$ cat config.mk
export PLATFORM = asap7
export DESIGN_NAME = alu_result_stage_flat
export DESIGN_NICKNAME = d
export VERILOG_FILES = /design/src/rtl/alu_result_stage_if.sv /design/src/rtl/alu_result_stage.sv /design/src/flat_wrapper.sv
export SDC_FILE = /design/constraint.sdc
export NUM_CORES = 1
export LEC_CHECK = 0
export ABC_AREA = 1
export BUFFER_PORTS_ARGS = -buffer_cell BUFx2_ASAP7_75t_R
export CELL_PAD_IN_SITES_DETAIL_PLACEMENT = 1
export CELL_PAD_IN_SITES_GLOBAL_PLACEMENT = 1
export CORE_MARGIN = 1.5
export CORE_UTILIZATION = 35
export CORNER = TC
export CTS_CLUSTER_SIZE = 30
export DETAILED_ROUTE_END_ITERATION = 8
export PLACE_DENSITY_LB_ADDON = 0.1
export SLEW_MARGIN = 40
export SYNTH_ARGS = -nofsm -noshare
export SYNTH_HDL_FRONTEND = slang
export SYNTH_SLANG_ARGS = --single-unit
$ cat constraint.sdc
# times in ps, capacitances in fF
create_clock -name clk -period 770 [get_ports clk]
set_input_delay 154 -clock clk [delete_from_list [all_inputs] [get_ports clk]]
set_output_delay 154 -clock clk [all_outputs]
set_load 0.5 [all_outputs]
$ cat src/rtl/alu_result_stage_if.sv
// Handshake bundle between the ALU, the result stage and its consumer.
// slave = the result stage itself; master = the ALU/consumer side that drives it.
interface alu_result_stage_if #(
    parameter int WIDTH = 32
);
    logic             in_valid;
    logic             in_ready;
    logic [WIDTH-1:0] alu_result;
    logic             alu_carryout;
    logic             alu_zero;
    logic             alu_overflow;
    logic [2:0]       alu_command;

    logic             out_valid;
    logic             out_ready;
    logic [WIDTH-1:0] out_result;
    logic [2:0]       out_flags;
    logic [2:0]       out_command;

    modport slave (
        input  in_valid, alu_result, alu_carryout, alu_zero, alu_overflow, alu_command,
        output in_ready,
        output out_valid, out_result, out_flags, out_command,
        input  out_ready
    );

    modport master (
        output in_valid, alu_result, alu_carryout, alu_zero, alu_overflow, alu_command,
        input  in_ready,
        input  out_valid, out_result, out_flags, out_command,
        output out_ready
    );
endinterface

$ cat src/rtl/alu_result_stage.sv
// Two-entry skid buffer behind the ALU with sticky ADD/SUB carry/overflow and a pop counter.
// Latency 1 cycle when empty; in_ready depends on registered occupancy only, never on out_ready.
module alu_result_stage #(
    parameter int WIDTH     = 32,
    parameter int CNT_WIDTH = 16
) (
    input  logic                 clk,
    input  logic                 reset,
    alu_result_stage_if.slave    bus,
    input  logic                 clear_sticky,
    output logic                 sticky_carry,
    output logic                 sticky_ovf,
    output logic [CNT_WIDTH-1:0] result_count
);

    typedef struct packed {
        logic [WIDTH-1:0] result;
        logic [2:0]       flags;    // {overflow, zero, carryout}
        logic [2:0]       command;
    } entry_t;

    typedef enum logic [1:0] {
        EMPTY = 2'd0,
        ONE   = 2'd1,
        TWO   = 2'd2
    } state_t;

    localparam logic [2:0] CMD_ADD = 3'd0;
    localparam logic [2:0] CMD_SUB = 3'd1;

    state_t                state_q;
    entry_t                head_q;
    entry_t                tail_q;
    logic                  in_ready_q;
    logic                  out_valid_q;
    logic                  sticky_carry_q, sticky_carry_d;
    logic                  sticky_ovf_q,   sticky_ovf_d;
    logic [CNT_WIDTH-1:0]  result_count_q, result_count_d;

    entry_t                in_entry;
    logic                  push;
    logic                  pop;
    logic                  arith_push;

    assign in_entry = {bus.alu_result,
                       bus.alu_overflow, bus.alu_zero, bus.alu_carryout,
                       bus.alu_command};

    assign push = bus.in_valid & in_ready_q;
    assign pop  = out_valid_q & bus.out_ready;

    // Occupancy FSM; in_ready/out_valid are registered alongside the state.
    always_ff @(posedge clk or posedge reset) begin
        if (reset) begin
            state_q     <= EMPTY;
            head_q      <= '0;
            tail_q      <= '0;
            in_ready_q  <= 1'b1;
            out_valid_q <= 1'b0;
        end else begin
            case (state_q)
                EMPTY: begin
                    if (push) begin
                        head_q      <= in_entry;
                        state_q     <= ONE;
                        out_valid_q <= 1'b1;
                    end
                end
                ONE: begin
                    if (push && !pop) begin
                        tail_q     <= in_entry;
                        state_q    <= TWO;
                        in_ready_q <= 1'b0;
                    end else if (!push && pop) begin
                        state_q     <= EMPTY;
                        out_valid_q <= 1'b0;
                    end else if (push && pop) begin
                        head_q <= in_entry;
                    end
                end
                TWO: begin
                    if (pop) begin
                        head_q     <= tail_q;
                        state_q    <= ONE;
                        in_ready_q <= 1'b1;
                    end
                end
                default: begin
                    state_q     <= EMPTY;
                    in_ready_q  <= 1'b1;
                    out_valid_q <= 1'b0;
                end
            endcase
        end
    end

    // A setting push beats a simultaneous clear.
    assign arith_push = push & ((bus.alu_command == CMD_ADD) | (bus.alu_command == CMD_SUB));

    always_comb begin
        sticky_carry_d = (sticky_carry_q & ~clear_sticky) | (arith_push & bus.alu_carryout);
        sticky_ovf_d   = (sticky_ovf_q   & ~clear_sticky) | (arith_push & bus.alu_overflow);
        result_count_d = result_count_q;
        if (pop) begin
            result_count_d = result_count_q + CNT_WIDTH'(1);
        end
    end

    always_ff @(posedge clk or posedge reset) begin
        if (reset) begin
            sticky_carry_q <= 1'b0;
            sticky_ovf_q   <= 1'b0;
            result_count_q <= '0;
        end else begin
            sticky_carry_q <= sticky_carry_d;
            sticky_ovf_q   <= sticky_ovf_d;
            result_count_q <= result_count_d;
        end
    end

    assign bus.in_ready    = in_ready_q;
    assign bus.out_valid   = out_valid_q;
    assign bus.out_result  = head_q.result;
    assign bus.out_flags   = head_q.flags;
    assign bus.out_command = head_q.command;

    assign sticky_carry    = sticky_carry_q;
    assign sticky_ovf      = sticky_ovf_q;
    assign result_count    = result_count_q;

endmodule

$ cat src/flat_wrapper.sv
// flat-port wrapper written by rule: the top's interface ports become plain ports
module alu_result_stage_flat 
#(
    parameter int WIDTH     = 32,
    parameter int CNT_WIDTH = 16
)
  (clk, reset, clear_sticky, sticky_carry, sticky_ovf, result_count, bus_in_valid, bus_alu_result, bus_alu_carryout, bus_alu_zero, bus_alu_overflow, bus_alu_command, bus_in_ready, bus_out_valid, bus_out_result, bus_out_flags, bus_out_command, bus_out_ready);
  alu_result_stage_if #(.WIDTH(WIDTH)) bus_i ();
  input  logic clk;
  input  logic reset;
  input  logic clear_sticky;
  output logic sticky_carry;
  output logic sticky_ovf;
  output logic [CNT_WIDTH-1:0] result_count;
  input wire logic [$bits(bus_i.in_valid)-1:0] bus_in_valid;
  input wire logic [$bits(bus_i.alu_result)-1:0] bus_alu_result;
  input wire logic [$bits(bus_i.alu_carryout)-1:0] bus_alu_carryout;
  input wire logic [$bits(bus_i.alu_zero)-1:0] bus_alu_zero;
  input wire logic [$bits(bus_i.alu_overflow)-1:0] bus_alu_overflow;
  input wire logic [$bits(bus_i.alu_command)-1:0] bus_alu_command;
  output wire logic [$bits(bus_i.in_ready)-1:0] bus_in_ready;
  output wire logic [$bits(bus_i.out_valid)-1:0] bus_out_valid;
  output wire logic [$bits(bus_i.out_result)-1:0] bus_out_result;
  output wire logic [$bits(bus_i.out_flags)-1:0] bus_out_flags;
  output wire logic [$bits(bus_i.out_command)-1:0] bus_out_command;
  input wire logic [$bits(bus_i.out_ready)-1:0] bus_out_ready;
  assign bus_i.in_valid = bus_in_valid;
  assign bus_i.alu_result = bus_alu_result;
  assign bus_i.alu_carryout = bus_alu_carryout;
  assign bus_i.alu_zero = bus_alu_zero;
  assign bus_i.alu_overflow = bus_alu_overflow;
  assign bus_i.alu_command = bus_alu_command;
  assign bus_in_ready = bus_i.in_ready;
  assign bus_out_valid = bus_i.out_valid;
  assign bus_out_result = bus_i.out_result;
  assign bus_out_flags = bus_i.out_flags;
  assign bus_out_command = bus_i.out_command;
  assign bus_i.out_ready = bus_out_ready;
  alu_result_stage #(.WIDTH(WIDTH), .CNT_WIDTH(CNT_WIDTH)) u_core (.clk(clk), .reset(reset), .bus(bus_i), .clear_sticky(clear_sticky), .sticky_carry(sticky_carry), .sticky_ovf(sticky_ovf), .result_count(result_count));
endmodule
==> flow_summary.yaml, run 1 <==
yosys:
  ys_seq_area_share_pct: 47.3
  postSynthCellCount: 591
  synth_most_common_cell: "INVx1"
  ys_ff_latch: 98
  yosys.area.top_type: "DFFASRHQNx1"
  netlist.area_leader.share_pct: 47.3
  synthFlopType: "DFFASRHQNx1"
  synth-async-reset-ratio_pct: 100
  synth_common_cells: "INVx1 (143), NOR2x1 (99), DFFASRHQNx1 (98)"
  avgSynthCellArea_um2: 0.133
  synth_warnings: 1
  ys_top_cells_by_area: "DFFASRHQNx1 (47%), OAI21x1 (12%), NOR2x1 (11%)"
  ys_types: 27
  netlist_area_um2: 78.5
global_routing:
  overflow: 0
  grt_pass1_wl_um: 2660
  grtUsagem2_pct: 14.6
  grt_max_degree: 78
  first_global_vias: 5316
  grt_usage_pct: 6.32
  m3_usage_pct: 12.6
  m4_usage_pct: 1.78
  grt_busiest_layer: "M2"
routing:
  first_iter_violations: 69
  drt_wl_total_um: 1670
  viasPerCell: 5.95
  drc_errors: 0
  routedWlPerCell_um: 1.86
  dr.pass1.iters: 3
  ant_nets: 0
  num_vias: 5327
power_and_ir_drop:
  pwr-share-seq_pct: 46.0
  p_comb_share_pct: 9.2
  p_int_uw: 155
  power_density_nw_per_um2: 2380
  p_leak_nw: 77.1
  sw_frac_of_total_pct: 30.8
  ir_worst_vdd_mv: 0.923
  clockPowerShare_pct: 44.7
  power.net_switching_uw: 68.9
floorplanning:
  core_area_um2: 222
  dieHeight_um: 18.0
  row_count: 55
  io_pins: 101
  die_width_um: 18.0
  start_util_pct: 35.3
  die-area_um2: 323
sta:
  clock.fmax_mhz: 2620
  slew_violations: 0
  setup_ws_ps: 389
  skew_ps: 5.43
  tightestPinTransition_ps: 166
  finalSetupViolations: 0
  setup_tns_ps: 0
  timing.hold.ws_ps: 63.1
  rsz0062_at_grt: "false"
  final-hold-violation-count: 0
  slew_headroom_pct: 48.3
  min_period_ps: 381
  min_period_over_period_pct: 49.5
placed_design:
  place.gp.congestion: 0.527
  dpl.hpwl_um: 1170
  portBuffers: 100
  dp.cells: 875
  pre_cts_slack_ps: 340
critical_path:
  crit_type: "in -> reg"
  startpoint_type: "input pin"
  endpoint_kind: "register"
  rrSetupSlack_ps: 402
  worstPathArrival_ps: 430
  cp_data_required_time_ps: 818
  cp_max_fo: 34
status:
  status: "completed"
clock_tree:
  cts_setup_buffers: 0
  clk_pin_slew_ps: 32
  cts_resized: 0
  cts_buffers: 9
  cts_tree: "done"
  clk-insertion-delay-late_ps: 67
  clock_sinks: 98
  cts_max_level: 3
  postCtsHoldBufs: 0
  clk_path_buf_depth: 2
  clock-root-buffer: "BUFx4"
cells_and_area:
  seqCellArea_um2: 37.1
  final_cells: 895
  layout-drive-gt1-share_pct: 19.4
  n_antenna_cell: 0
  syn_to_final_growth_pct: 19.9
  nets: 823
  fillers: 1447
  multi_input_comb_area_um2: 31.3
flow_run:
  maxCapViolCount: 0
min_path:
  hp-class: "reg -> reg"
[layout by cell type (no fill, tap or decap)]
cell type       n
AND2x2          6
AND2x4          1
AND3x1          4
AO21x1         82
AO21x2          2
AO22x1          3
AOI21x1         3
BUFx10          4
BUFx12          1
BUFx12f         1
BUFx16f         3
BUFx2         100
BUFx3           3
BUFx4          10
BUFx6f          2
CKINVDCx5p33    1
DFFASRHQNx1    98
INVx1         142
INVx2           1
INVx3           4
INVx5           1
NAND2x1        18
NAND2x2         1
NAND3x1         4
NOR2x1         99
NOR3x1          1
OA21x2          3
OAI21x1        78
OR3x1           2
OR4x1           1
TIEHIx1        98
XOR2x2          8
[through the flow]
step | area (um2) | utilization [%] | total power, mW
2_1_floorplan | 82.7 | - | 0.122
3_3_place_gp | 90.1 | 40.5 | 0.126
3_5_place_dp | 90.6 | 40.8 | 0.126
4_1_cts | 92.8 | 41.8 | 0.224
5_1_grt | 94.1 | 42.3 | 0.231
6_report | 94.1 | 42.3 | 0.223
[kinds of logic after synthesis]
family	share of synthesized area (%)
compound gates	22.3
xor+xnor	1.64
buf+inv	12.7
flops	47.3
other cells	0.0557
simple gates	15.9
[path summary, 6_finish.rpt]
kind,start,endpoint,cells past startpoint
min,u_core.bus.out_result[24],u_core.bus.out_result[24],3
min reg2reg,u_core.bus.out_result[24],u_core.bus.out_result[24],3
max,bus_out_ready,u_core.tail_q[12],9
max in group asynchronous,reset,u_core.tail_q[17],3
max reg2reg,u_core.state_q[1],u_core.bus.out_result[20],6
min in group asynchronous,reset,u_core.tail_q[25],2
[flip-flops by register name (all words and copies together), names as in the netlist]
name                    cells
u_core.tail_q              38
u_core.bus.out_result      32
u_core.result_count        16
u_core.bus.out_command      3
u_core.bus.out_flags        3
u_core.state_q              2
u_core.bus.in_ready         1
u_core.bus.out_valid        1
u_core.sticky_carry         1
u_core.sticky_ovf           1
[power by group through the flow]
stage                     Combinational [mW]  Sequential, mW  Clock (mW)
after global placement                0.0197           0.107           0
after CTS                             0.0198           0.103       0.102
final                                 0.0206           0.103       0.100
after floorplan                       0.0147           0.107           0
after detailed placement              0.0197           0.107           0
after global routing                  0.0222           0.103       0.106
[routing by layer]
layer | vias to the layer above | routed length (um)
M5 | 0 | 58
M3 | 221 | 801
M1 | 2066 | -
M2 | 2982 | 703
M4 | 58 | 103
M7 | - | 0
M6 | 0 | 0
[worst max-delay path, cell delays in order]
cell     delay, ps
BUFx2           18
INVx1           10
NOR2x1          41
OR3x1           43
BUFx4           40
BUFx16f         36
BUFx16f         30
NOR2x1          16
AO21x1          18
[layout make-up]
type	count	area share, %
clock buffers	13	1.84
clock inverters	3	0.527
inverters	146	6.90
multi-input cells	316	33.3
flip-flops and latches	98	39.5
well taps	110	3.41
tie cells	98	4.56
repair buffers	111	10.0
Power figures use the tool's default switching activity.
==> run 2, diff against run 1 <==
Settings changed: ABC_AREA 1 to 0.
Clock period 770 ps to 375 ps, I/O delays scaled along.
==> run 2 against run 1 <==
  * Critical path depth shrank 4
  * Critical path type is now reg -> reg
  * Wire length up 14%
  * Largest power group is now combinational cells
  * Combinational power rose to 28 times the previous value
  * Largest cell class unchanged
  * Critical endpoint is now u_core.bus.out_result[11]
==> flow_summary.yaml, run 2 <==
status:
  status: "completed"
critical_path:
  path_cells: "INVx2 -> OR5x1 -> BUFx3 -> AND4x1 -> AO21x1"
  cp_data_required_time_ps: 423
  slowest_delay_ps: 79
  crit_type: "reg -> reg"
  slowest_stage: "DFFASRHQNx1"
  rrSetupSlack_ps: 68
  worstPathArrival_ps: 355
  endpoint_kind: "register"
  cp_max_fo: 38
  startpoint_type: "register"
cells_and_area:
  layout-drive-gt1-share_pct: 29.7
  fillers: 1375
  syn_to_final_growth_pct: 19.3
  largest_reg_flops: 38
  regMostFlops: "u_core.tail_q"
  layout_commonest_cell: "BUFx2"
  final_cell_mix: "BUFx2 (102), INVx1 (99), DFFASRHQNx1 (98), TIEHIx1 (98), AO21x1 (60)"
  n_antenna_cell: 0
  nets: 759
  final_cells: 827
sta:
  finalSetupViolations: 0
  clock.fmax_mhz: 3260
  slew_headroom_pct: 62.2
  min_period_over_period_pct: 81.9
  tightestPinTransition_ps: 121
  setup_tns_ps: 0
  final-hold-violation-count: 0
  slew_violations: 0
  skew_ps: 4.85
  min_period_ps: 307
  rsz0062_at_grt: "false"
  setup_ws_ps: 67.8
floorplanning:
  io_pins: 101
  die-area_um2: 308
  die_width_um: 17.5
  row_count: 53
  core_area_um2: 208
  dieHeight_um: 17.5
  start_util_pct: 35.6
routing:
  first_iter_violations: 129
  drt_wl_total_um: 1890
  routedWlPerCell_um: 2.29
  ant_nets: 0
  num_vias: 5599
  top_layer: "M5"
  route.m4.wl_um: 140
  drc_errors: 0
  m3_length_um: 902
  routedLengthm2_um: 781
  dr.pass1.iters: 4
  viasPerCell: 6.77
placed_design:
  dpl.hpwl_um: 1280
  pre_cts_slack_ps: 73.3
  dp.cells: 811
  place.gp.congestion: 0.542
  portBuffers: 100
yosys:
  ys_top_cells_by_area: "DFFASRHQNx1 (50%), AO21x1 (7.1%), INVx1 (5.9%)"
  netlist_area_um2: 74.1
  synthFlopType: "DFFASRHQNx1"
  yosys.area.top_type: "DFFASRHQNx1"
  postSynthCellCount: 533
  avgSynthCellArea_um2: 0.139
  ys_types: 27
  ys_ff_latch: 98
  synth_common_cells: "INVx1 (100), DFFASRHQNx1 (98), AO21x1 (60)"
  synth-async-reset-ratio_pct: 100
  synth_warnings: 1
  netlist.area_leader.share_pct: 50.2
  ys_seq_area_share_pct: 50.2
  synth_most_common_cell: "INVx1"
clock_tree:
  clock_sinks: 98
  cts_tree: "done"
  cts_max_level: 3
  clk_path_buf_depth: 2
  cts_setup_buffers: 0
  postCtsHoldBufs: 0
  cts_resized: 0
  clock-root-buffer: "BUFx4"
  clk_pin_slew_ps: 29
  clk-insertion-delay-late_ps: 66
  cts_buffers: 9
global_routing:
  grt_usage_pct: 7.47
  grt_pass1_wl_um: 2910
  first_global_vias: 5446
  grt_max_degree: 41
  overflow: 0
power_and_ir_drop:
  ir_worst_vdd_mv: 3.03
  power_density_nw_per_um2: 15300
  p_leak_nw: 57.9
flow_run:
  maxCapViolCount: 0
min_path:
  hp-class: "in -> reg"
==> run 2: cell types whose count changed after synthesis, moves of 15 or more <==
cell	previous run	this run
INVx1	143	100
OAI21x1	78	4
AO21x2	1	20
AND3x1	4	38
NOR2x1	99	1
OA21x2	3	40
NAND2x1	18	3
AO21x1	83	60
BUFx2	11	27
OR3x1	2	48
AND4x1	0	38
==> run 2: path summary, 6_finish.rpt <==
path / startpoint / to / depth (start not counted)
worst max-delay path: u_core.state_q[1] / u_core.bus.out_result[11] / 5
worst min-delay path: clear_sticky / u_core.sticky_ovf / 2
worst max register to register: u_core.state_q[1] / u_core.bus.out_result[11] / 5
worst min register to register: u_core.sticky_carry / u_core.sticky_carry / 1
max in group asynchronous: reset / u_core.tail_q[20] / 3
min in group asynchronous: reset / u_core.tail_q[15] / 2
==> run 2: cell families after synthesis <==
group / share of synthesized area, %
buffers and inverters: 11.8
AND/OR/NAND/NOR: 18.4
AO/OA/AOI/OAI: 16.7
flip-flops: 50.2
XOR/XNOR: 2.85
other: 0.0591
==> run 2: per-layer routing <==
metal,GRT usage [%],vias up
M1,-,2045
M2,17.3,3199
M3,14.9,290
M4,1.98,65
M5,2.35,0
M6,0,0
M7,0,-
==> run 2: where the power goes <==
| part | internal [mW] | switching [mW] | total, mW |
|---|---|---|---|
| Clock | 0.0975 | 0.100 | 0.198 |
| Sequential | 0.503 | 0.0623 | 0.566 |
| Combinational | 0.307 | 0.276 | 0.584 |
==> run 2: stage by stage <==
stage / util (%) / hold WS, ps / instance area, um2 / total power [mW]
after floorplan: - / 54.7 / 78.3 / 1.02
after global placement: 41.5 / 56.9 / 86.3 / 1.15
after detailed placement: 41.5 / 58.1 / 86.3 / 1.16
after CTS: 42.5 / 13.1 / 88.3 / 1.36
after global routing: 42.5 / 11.9 / 88.3 / 1.40
final: 42.5 / 15.8 / 88.3 / 1.35
==> run 2: cell type report <==
| type | instances | area (um2) | area share (%) |
|---|---|---|---|
| inverters | 104 | 4.64 | 5.25 |
| well taps | 106 | 3.09 | 3.50 |
| tie cells | 98 | 4.29 | 4.85 |
| repair buffers | 118 | 9.04 | 10.2 |
| flip-flops and latches | 98 | 37.1 | 42.1 |
| clock buffers | 16 | 2.00 | 2.26 |
| multi-input cells | 287 | 28.1 | 31.8 |
==> run 2: critical path: cells and delay by family, from the launching register on <==
family | cells | cell delay (ps)
AOI/OAI and AO/OA | 1 | 17
buffers and inverters | 2 | 102
DFF | 1 | 79
and+or+nand+nor | 2 | 86
==> run 3, diff against run 2 <==
Clock period 375 ps to 260 ps, I/O delays scaled along.
==> run 3 against run 2 <==
  * Power grew 47%
  * Wire length grew 1.8%
  * Sequential share of layout area shrank 1.2 points
  * Combinational power grew 55%
  * Die area is the same
  * First-iteration DRC count shrank 45%
  * Global-route usage grew 0.10 points
  * Worst setup slack lost 65 ps
  * Flip-flop and latch count is the same
  * Critical endpoint is now u_core.bus.out_result[17]
  * Largest cell class unchanged
  * Largest power group unchanged
==> flow_summary.yaml, run 3 (same netlist as run 2, synthesis figures left out) <==
routing:
  first_iter_violations: 71
  viasPerCell: 6.79
  routedWlPerCell_um: 2.27
  drc_errors: 0
  num_vias: 5755
  dr.pass1.iters: 3
  drt_wl_total_um: 1930
  ant_nets: 0
sta:
  slew_violations: 0
  min_period_ps: 257
  skew_ps: 5.63
  slew_headroom_pct: 64.4
  clock.fmax_mhz: 3890
  tightestPinTransition_ps: 114
  min_period_over_period_pct: 98.8
  final-hold-violation-count: 0
  setup_tns_ps: 0
  setup_ws_ps: 3.07
  finalSetupViolations: 0
  rsz0062_at_grt: "true"
cells_and_area:
  final_cells: 848
  final_cell_mix: "BUFx2 (102), INVx1 (98), DFFASRHQNx1 (98), TIEHIx1 (98), AO21x1 (60)"
  largest_reg_flops: 38
  nets: 781
  layout_commonest_cell: "BUFx2"
  syn_to_final_growth_pct: 22.9
  n_antenna_cell: 0
  fillers: 1388
  regMostFlops: "u_core.tail_q"
  layout-drive-gt1-share_pct: 31.9
placed_design:
  portBuffers: 100
  pre_cts_slack_ps: 5.35
  dp.cells: 826
  dpl.hpwl_um: 1330
  place.gp.congestion: 0.542
critical_path:
  crit_end: "u_core.bus.out_result[17]"
  r2r_end: "u_core.bus.out_result[17]"
  reg2reg_depth: 5
  cp_max_fo: 10
  endpoint_kind: "register"
  worstSetupStartpoint: "u_core.state_q[1]"
  rrSetupSlack_ps: 3
  r2r_start: "u_core.state_q[1]"
  startpoint_type: "register"
  worstPathArrival_ps: 305
  crit_type: "reg -> reg"
  cp_data_required_time_ps: 308
clock_tree:
  clk_pin_slew_ps: 29
  clk-insertion-delay-late_ps: 66
  clock-root-buffer: "BUFx4"
  clock_sinks: 98
  cts_max_level: 3
  cts_buffers: 9
  cts_tree: "done"
  clk_path_buf_depth: 2
floorplanning:
  die-area_um2: 308
  core_area_um2: 208
  start_util_pct: 35.6
  row_count: 53
  die_width_um: 17.5
  dieHeight_um: 17.5
  io_pins: 101
power_and_ir_drop:
  ir_worst_vdd_mv: 4.19
  power_density_nw_per_um2: 21700
  p_leak_nw: 63.7
global_routing:
  overflow: 0
  grt_max_degree: 39
  grt_pass1_wl_um: 2990
  grt_usage_pct: 7.57
  first_global_vias: 5598
flow_run:
  maxCapViolCount: 0
min_path:
  hp-class: "in -> async"
status:
  status: "completed"
-- run 3: final cells by class --
class,instances,area (um2),area share (%)
clock buffer,14,1.72,1.89
clock inverter,1,0.0729,0.0801
inverter,104,4.65,5.11
multi-input combinational,287,28.3,31.1
sequential,98,37.1,40.8
tap,106,3.09,3.40
tie,98,4.29,4.71
timing repair buffer,140,11.8,12.9
-- run 3: what timing repair did --
| item | 4_1_cts | 5_1_grt |
|---|---|---|
| hold endpoints to repair | 2 | 0 |
| pin swaps | 1 | 2 |
| hold buffers | 1 | 0 |
| setup endpoints to repair | 4 | 35 |
| setup buffers | 1 | 4 |
| cloned | 0 | 1 |
| gates resized for setup | 0 | 7 |
-- run 3: per-stage QoR --
stage	power (mW)	hold WS, ps	utilization, %	cell area (um2)
4_1_cts	1.98	2.74	43.4	90.2
6_report	1.97	1.84	43.8	91.0
3_5_place_dp	1.71	57.7	42.5	88.3
5_1_grt	2.06	2.37	43.8	91.0
3_3_place_gp	1.70	56.7	42.5	88.3
2_1_floorplan	1.48	46.7	-	78.3
-- run 3: worst min-delay path by stage --
stage,cells after the start,from,end
after floorplan,1,clear_sticky,u_core.sticky_carry
final,2,reset,u_core.tail_q[19]
after CTS,2,reset,u_core.tail_q[19]
after detailed placement,1,u_core.sticky_carry,u_core.sticky_carry
after global placement,1,u_core.sticky_carry,u_core.sticky_carry
after global routing,3,bus_alu_carryout,u_core.sticky_carry
-- run 3: worst max-delay path: stages (launching register included) --
cell and delay, ps:
DFFASRHQNx1 69, BUFx3 27, OR4x1 56, NAND3x2 33
BUFx6f 28, AO21x2 22
-- run 3: routing by layer --
metal	part of all wire (%)	wire length, um	global-route usage [%]	vias up
M1	-	-	-	2087
M2	40	776	16.9	3338
M3	49	936	15.5	270
M4	7.6	146	2.28	60
M5	3.4	66	2.22	0
M6	0	0	0	0
M7	0	0	0	-
-- run 3: power by group --
| part | leakage, nW | internal [mW] | switching (mW) | total [mW] |
|---|---|---|---|---|
| combinational | 44.3 | 0.484 | 0.424 | 0.908 |
| clock | 2.24 | 0.122 | 0.145 | 0.268 |
| sequential | 17.2 | 0.726 | 0.0724 | 0.798 |
| total | 63.7 | 1.33 | 0.642 | 1.97 |
